**src/rtl/fir_tap_ctrl.sv**
```systemverilog
// Tap-address sequencer for the FIR delay line: handshakes one sample in, sweeps taps newest→oldest, then holds result-valid.
// Optional FIR_TAP_CTRL_OVERLAP_EN lets a new sample be accepted in the same cycle the result is taken.
module fir_tap_ctrl #(
  parameter int dataWidth = 16,
  parameter int size      = 64,
  localparam int AW       = $clog2(size)
) (
  input  logic          clk,
  input  logic          rst,
  input  logic          in_valid,
  output logic          in_ready,
  input  logic [AW-1:0] taps_m1,
  output logic          sr_shift,
  output logic [AW-1:0] sr_address,
  output logic          mac_en,
  output logic          mac_first,
  output logic          mac_last,
  output logic          out_valid,
  input  logic          out_ready,
  output logic          busy
);

  typedef enum logic [1:0] {IDLE, SCAN, DONE} state_t;

  state_t        state, state_d;
  logic [AW-1:0] cnt, cnt_d;
  logic [AW-1:0] last_q, last_d;
  logic [AW-1:0] taps_lim;

  // dataWidth only documents the attached delay line; reject nonsense configurations at elaboration.
  if (dataWidth < 1 || size < 2) begin : g_bad_param
    $error("fir_tap_ctrl: dataWidth must be >= 1 and size >= 2");
  end

  // Clamping is only needed when the address field can encode taps beyond the delay-line depth.
  if (size < (2 ** AW)) begin : g_clamp
    assign taps_lim = (taps_m1 > AW'(size - 1)) ? AW'(size - 1) : taps_m1;
  end else begin : g_pass
    assign taps_lim = taps_m1;
  end

  always_ff @(posedge clk or posedge rst) begin
    if (rst) begin
      state  <= IDLE;
      cnt    <= '0;
      last_q <= '0;
    end else begin
      state  <= state_d;
      cnt    <= cnt_d;
      last_q <= last_d;
    end
  end

  always_comb begin
    state_d    = state;
    cnt_d      = cnt;
    last_d     = last_q;
    in_ready   = 1'b0;
    sr_shift   = 1'b0;
    sr_address = '0;
    mac_en     = 1'b0;
    mac_first  = 1'b0;
    mac_last   = 1'b0;
    out_valid  = 1'b0;
    unique case (state)
      IDLE: begin
        in_ready = 1'b1;
        sr_shift = in_valid;
        if (in_valid) begin
          last_d  = taps_lim;
          cnt_d   = '0;
          state_d = SCAN;
        end
      end
      SCAN: begin
        sr_address = cnt;
        mac_en     = 1'b1;
        mac_first  = (cnt == '0);
        mac_last   = (cnt == last_q);
        // cnt parks on the final tap so DONE keeps presenting the last address.
        if (cnt == last_q) begin
          state_d = DONE;
        end else begin
          cnt_d = cnt + 1'b1;
        end
      end
      DONE: begin
        out_valid  = 1'b1;
        sr_address = cnt;
`ifdef FIR_TAP_CTRL_OVERLAP_EN
        in_ready = out_ready;
        sr_shift = in_valid & out_ready;
        if (out_ready) begin
          if (in_valid) begin
            last_d  = taps_lim;
            cnt_d   = '0;
            state_d = SCAN;
          end else begin
            state_d = IDLE;
          end
        end
`else
        if (out_ready) begin
          state_d = IDLE;
        end
`endif
      end
      default: state_d = IDLE;
    endcase
    // The handshake outputs must stay low for as long as reset is held.
    if (rst) begin
      in_ready = 1'b0;
      sr_shift = 1'b0;
    end
  end

  assign busy = (state != IDLE);

endmodule

```
**config.mk**
```make
export PLATFORM = asap7
export DESIGN_NAME = fir_tap_ctrl
export DESIGN_NICKNAME = d
export VERILOG_FILES = /design/src/rtl/fir_tap_ctrl.sv
export SDC_FILE = /design/constraint.sdc
export NUM_CORES = 1
export LEC_CHECK = 0
export ABC_AREA = 1
export BUFFER_PORTS_ARGS = -buffer_cell BUFx2_ASAP7_75t_R
export CAP_MARGIN = 20
export CORE_MARGIN = 2
export CORE_UTILIZATION = 45
export CORNER = BC
export CTS_BUF_LIST = BUFx4_ASAP7_75t_R
export DETAILED_ROUTE_END_ITERATION = 8
export PLACE_DENSITY_LB_ADDON = 0.15
export SYNTH_ARGS = -nofsm -noshare
export SYNTH_HDL_FRONTEND = slang
export SYNTH_SLANG_ARGS = --single-unit
export TNS_END_PERCENT = 5
```
**constraint.sdc**
```tcl
# times in ps, capacitances in fF
create_clock -name clk -period 350 [get_ports clk]
set_input_delay 70 -clock clk [delete_from_list [all_inputs] [get_ports clk]]
set_output_delay 70 -clock clk [all_outputs]
set_load 5 [all_outputs]
```
==> results of run 1 <==
[cells in the final DEF (no fill, tap or decap), drive strengths merged, types with 2 or more instances in the layout]
| cell | netlist | final |
|---|---|---|
| NAND3 | 8 | 8 |
| INV | 14 | 15 |
| DFFASRHQN | 14 | 14 |
| XNOR2 | 5 | 5 |
| NAND2 | 14 | 14 |
| TIEHI | 1 | 14 |
| XOR2 | 4 | 4 |
| AND3 | 8 | 8 |
| AND2 | 2 | 2 |
| NOR2 | 23 | 23 |
| BUF | 5 | 27 |
| AO21 | 9 | 9 |
| OAI21 | 7 | 7 |
[per-layer routing]
layer  global-route usage (%)  vias up  part of all wire (%)
M1                          -      421                     -
M2                       8.35      578                    43
M3                       6.95       42                    46
M4                       1.39       15                   5.6
M5                       1.25        0                   4.9
M6                          0        0                     0
M7                          0        -                     0
[through the flow]
stage	hold slack, ps	cell area (µm²)
6_report	44.6	19.2
3_3_place_gp	55.2	18.8
4_1_cts	44.3	19.2
2_1_floorplan	52.3	16.5
5_1_grt	43.8	19.2
3_5_place_dp	55.5	18.8
[cells in the mapped netlist]
| master | count | share of area (%) |
|---|---|---|
| BUFx2 | 1 | 0.46 |
| NAND3x1 | 7 | 7.1 |
| AND3x1 | 8 | 4.4 |
| OAI21x1 | 7 | 5.1 |
| BUFx6f | 3 | 2.8 |
| AND2x2 | 2 | 1.1 |
| BUFx4f | 1 | 0.73 |
| AND4x1 | 1 | 0.64 |
| AOI21x1 | 1 | 0.73 |
| AO21x1 | 9 | 5.0 |
| TIEHIx1 | 1 | 0.28 |
| OA21x2 | 1 | 0.64 |
| NOR2x2 | 1 | 0.92 |
| NAND3x2 | 1 | 1.8 |
| DFFASRHQNx1 | 14 | 33 |
| XNOR2x2 | 5 | 5.0 |
| XOR2x1 | 4 | 4.4 |
| NOR2x1 | 22 | 12 |
| INVx1 | 12 | 3.3 |
| NAND2x1 | 11 | 6.1 |
| INVx2 | 2 | 0.73 |
| NAND2x2 | 3 | 2.8 |
| OR2x2 | 1 | 0.55 |
[cells by family after synthesis]
group	share of synthesized area, %
simple gates	37.4
buf+inv	7.98
compound gates	11.5
flops	33.4
xor+xnor	9.45
other cells	0.275
[path summary, 6_finish.rpt]
kind | depth (start not counted) | endpoint | from | slack, ps
max | 5 | sr_address[4] | state[1] | 85
min | 2 | last_q[3] | taps_m1[3] | 45
max reg2reg | 6 | cnt[5] | cnt[4] | 159
min reg2reg | 2 | last_q[2] | last_q[2] | 56
max in group asynchronous | 3 | cnt[5] | rst | 290
min in group asynchronous | 3 | last_q[1] | rst | 48
[flip-flops by register name, summed over array words and instances, names as in the netlist]
signal / count
cnt: 6
state: 2
last_q: 6
[cell type report]
| class | instances | area [µm²] | area share, % |
|---|---|---|---|
| flip-flops and latches | 14 | 5.31 | 27.6 |
| inverters | 14 | 0.642 | 3.34 |
| clock inverters | 1 | 0.0583 | 0.304 |
| clock buffers | 3 | 0.306 | 1.59 |
| well taps | 42 | 1.22 | 6.38 |
| multi-input cells | 84 | 9.27 | 48.3 |
| tie cells | 14 | 0.612 | 3.19 |
| repair buffers | 24 | 1.78 | 9.26 |
[power groups by stage]
stage               clock network [mW]  registers (mW)  logic, mW
floorplan                            0          0.0478    0.00258
global placement                     0          0.0478    0.00550
detailed placement                   0          0.0478    0.00553
CTS                             0.0432          0.0466    0.00555
global route                    0.0450          0.0466    0.00595
finish                          0.0426          0.0466    0.00555
[worst max-delay path, stage by stage, from the launching register on]
cell and delay (ps):
DFFASRHQNx1 55, INVx1 18, NOR2x2 19, NOR2x1 30, NOR2x1 11, BUFx2 22
==> impl_metrics.toml, run 1 <==
[cts]
postCtsSetupBuffers = 0
ctsHoldBuffers = 0
cts_tree = "built"
cts_buffers = 3
clk_pin_slew_worst_paths_ps = 14
cts_resized = 0
clk_latency_ps = 37
cts-root-buf = "BUFx4"
clk_path_buf_depth = 2
h-tree-depth = 1
clock-sinks = 14

[die]
die_area_um2 = 98.8
die_h_um = 9.94
core_area_um2 = 33.4
initial_core_util_pct = 47.6
rows = 21
die_w_um = 9.94
boundaryPins = 23

[placement]
gp_congestion = 0.473
dp.cells = 192
dp_slack_ps = 125
dp_hpwl_um = 234
io_buffers = 22

[timing]
tns_ps = 0
fmax_mhz = 3770
clock_skew_ps = 1.43
hold_viol_final = 0
slew_viol_final = 0
final.setup.worst_slack_ps = 84.5
slew_headroom_pct = 76.3
tightest_slew_ps = 75.8
rsz0062_at_grt = "false"
final.min_clock_period_ps = 265
fin_crit_sh_pct = 75.9
setup_violations = 0

[power_and_ir_drop]
power_uw = 94.7
p_per_area_nw_per_um2 = 4930
power_switching_uw = 24.6
clkPwrFrac_pct = 44.9
p_seq_share_pct = 49.2
switching_share_pct = 25.9
p_leak_nw = 11.9
p_int_uw = 70.1
p_comb_share_pct = 5.9
ir_drop_mv = 2.78

[finish]
final_core_util_pct = 57.5
fillCellCount = 198
area_growth_pct = 20.8
fin_cells = 196
drive_gt1_share_pct = 28.6
antenna_cells = 0
nets = 165

[flow_run]
max_cap_violations = 0

[yosys]
netlist_area_um2 = 15.9
syn-instance-count = 118
yosys_warnings = 1
synth-seq-cells = 14
yosysSeqAreaShare_pct = 33.4
ys_types = 23
syn_area_per_cell_um2 = 0.135

[routing]
m3_length_um = 131
vias = 1056
drtIter0Drc = 31
routed_wl_um = 285
wirelength_m2_um = 122
wl_per_cell_um = 1.45
final_antenna_net_count = 0
drc_errors = 0
viasPerCell = 5.39
drt-pass1-iter-count = 2
routed-wl-m4_um = 16

[setup_path]
critical_path_required_ps = 280
worst_setup_path_end_kind = "output pin"
worstPathMaxFanout = 8
worstSetupPathType = "flip-flop to output pin"
cp_data_arrival_time_ps = 195
start_kind = "flip-flop"

[global_route]
grt_pass1_wl_um = 471
grt_overflow = 0
grt_max_degree = 19
groute.usage.overall_pct = 3.67
grt_pass1_vias = 991

[min_path]
hold_class = "input port to flip-flop"

[run_status]
status = "finished, final reports clean"
(Power assumes the default switching activity.)
==> inputs of run 2 (changes only) <==
==> constraint.sdc (replaced) <==
# times in ps, capacitances in fF
create_clock -name clk -period 230 [get_ports clk]
set_input_delay 46 -clock clk [delete_from_list [all_inputs] [get_ports clk]]
set_output_delay 46 -clock clk [all_outputs]
set_load 5 [all_outputs]
==> impl_metrics.toml, run 2 (synthesized netlist as in run 1, its figures left out) <==
[finish]
fin_cells = 207
final_cell_mix = "21 x NOR2x1, 21 x BUFx2, 14 x DFFASRHQNx1, 14 x TIEHIx1, 14 x BUFx3"
nets = 176
drive_gt1_share_pct = 33.9
fillCellCount = 185
antenna_cells = 0
reg.largest.list = "cnt x6, last_q x6, state x2"
fin_area_um2 = 20.2
area_growth_pct = 27.3

[setup_path]
reg2reg_from = "cnt[5]"
cp_cell_sequence = "XNOR2x2 > NAND2x1 > NOR2x1 > AND3x1 > BUFx3"
worst_setup_path_end_kind = "output pin"
worstPathMaxFanout = 3
worstSetupPathType = "flip-flop to output pin"
critPathSlowestCell = "DFFASRHQNx1"
reg2reg_to = "cnt[5]"
r2r_setup_slack_ps = 41
reg2regPathDepth = 8
start_kind = "flip-flop"
critical_path_required_ps = 184
cp_slowest_stage_delay_ps = 54
cp_data_arrival_time_ps = 179

[power_and_ir_drop]
p_per_area_nw_per_um2 = 7180
ir_drop_mv = 5.42
p_leak_nw = 13.3

[routing]
drc_errors = 0
drt-pass1-iter-count = 2
final_antenna_net_count = 0
routed_wl_um = 311
viasPerCell = 5.31
vias = 1100
drtIter0Drc = 16
wl_per_cell_um = 1.50

[cts]
cts-root-buf = "BUFx4"
cts_tree = "built"
clk_path_buf_depth = 2
clock-sinks = 14
h-tree-depth = 1
clk_latency_ps = 37
clk_pin_slew_worst_paths_ps = 14
cts_buffers = 3

[min_path]
whs_endpoint = "last_q[1]"
worstHoldStart = "taps_m1[1]"
hold_class = "input port to flip-flop"
worstHoldPathCells = 2

[timing]
fmax_mhz = 4440
rsz0062_at_grt = "true"
fin_crit_sh_pct = 97.8
final.setup.worst_slack_ps = 4.96
tightest_slew_ps = 77.9
setup_violations = 0
slew_viol_final = 0
hold_viol_final = 0
clock_skew_ps = 1.75
final.min_clock_period_ps = 225
slew_headroom_pct = 75.6

[die]
initial_core_util_pct = 47.6
boundaryPins = 23
die_area_um2 = 98.8
die_h_um = 9.94
rows = 21
die_w_um = 9.94
core_area_um2 = 33.4

[placement]
dp_slack_ps = 31.5
io_buffers = 22
gp_congestion = 0.475
place_area_um2 = 18.9
dp.cells = 193
dp_hpwl_um = 244

[global_route]
grt_max_degree = 18
groute.usage.overall_pct = 3.91
grt_pass1_vias = 1040
grt_pass1_wl_um = 499
grt_overflow = 0

[flow_run]
max_cap_violations = 0

[run_status]
status = "finished, final reports clean"
## run 2: metal layers
| metal | global-route usage (%) | wire length (µm) | vias to the layer above |
|---|---|---|---|
| M1 | - | - | 442 |
| M2 | 8.20 | 113 | 583 |
| M3 | 7.79 | 155 | 59 |
| M4 | 1.31 | 25 | 16 |
| M5 | 1.75 | 17 | 0 |
| M6 | 0 | 0 | 0 |
| M7 | 0 | 0 | - |
## run 2: worst max-delay path by stage
stage | startpoint | to | slack, ps | cells past startpoint
6_report | last_q[5] | mac_last | 5 | 5
5_1_grt | state[0] | sr_address[2] | -0.8 | 5
4_1_cts | cnt[5] | mac_last | -0.1 | 5
3_5_place_dp | cnt[3] | mac_last | 31 | 6
3_3_place_gp | cnt[3] | mac_last | 33 | 6
2_1_floorplan | state[0] | sr_address[0] | 33 | 4
## run 2: power breakdown
| part | switching, mW | leakage, nW | total (mW) | internal, mW |
|---|---|---|---|---|
| combinational | 0.00536 | 11.4 | 0.00851 | 0.00314 |
| sequential | 0 | 1.72 | 0.0709 | 0.0709 |
| clock | 0.0331 | 0.261 | 0.0658 | 0.0327 |
| total | 0.0385 | 13.3 | 0.145 | 0.107 |
## run 2: what timing repair did
action / CTS / global route
setup endpoints to repair: 7 / 8
resized for setup: 2 / 0
endpoints found under the hold margin: 0 / 0
setup buffers: 6 / 4
hold buffers: 0 / 0
pin swaps: 0 / 0
## run 2: critical path: cells and delay by family (launching register included)
family	cells	cell delay, ps
XOR/XNOR	1	30
flip-flops	1	54
AND/OR/NAND/NOR	3	38
buffers and inverters	1	18
## run 2: cell type report
class,instances,area [µm²],area share [%]
clock inverter,1,0.0583,0.288
clock buffer,3,0.306,1.51
timing repair buffer,35,2.76,13.6
tap,42,1.22,6.05
inverter,14,0.642,3.17
tie,14,0.612,3.03
multi-input combinational,84,9.33,46.1
sequential,14,5.31,26.2
## run 2: per-stage QoR
stage | power (mW) | TNS (ps) | hold WS, ps | util, %
finish | 0.145 | 0 | 20.1 | 60.6
global route | 0.149 | -0.801 | 19.2 | 60.6
CTS | 0.146 | -0.127 | 19.9 | 59.6
detailed placement | 0.0812 | 0 | 54.9 | 56.7
global placement | 0.0811 | 0 | 54.6 | 56.7
floorplan | 0.0767 | 0 | 48.9 | -
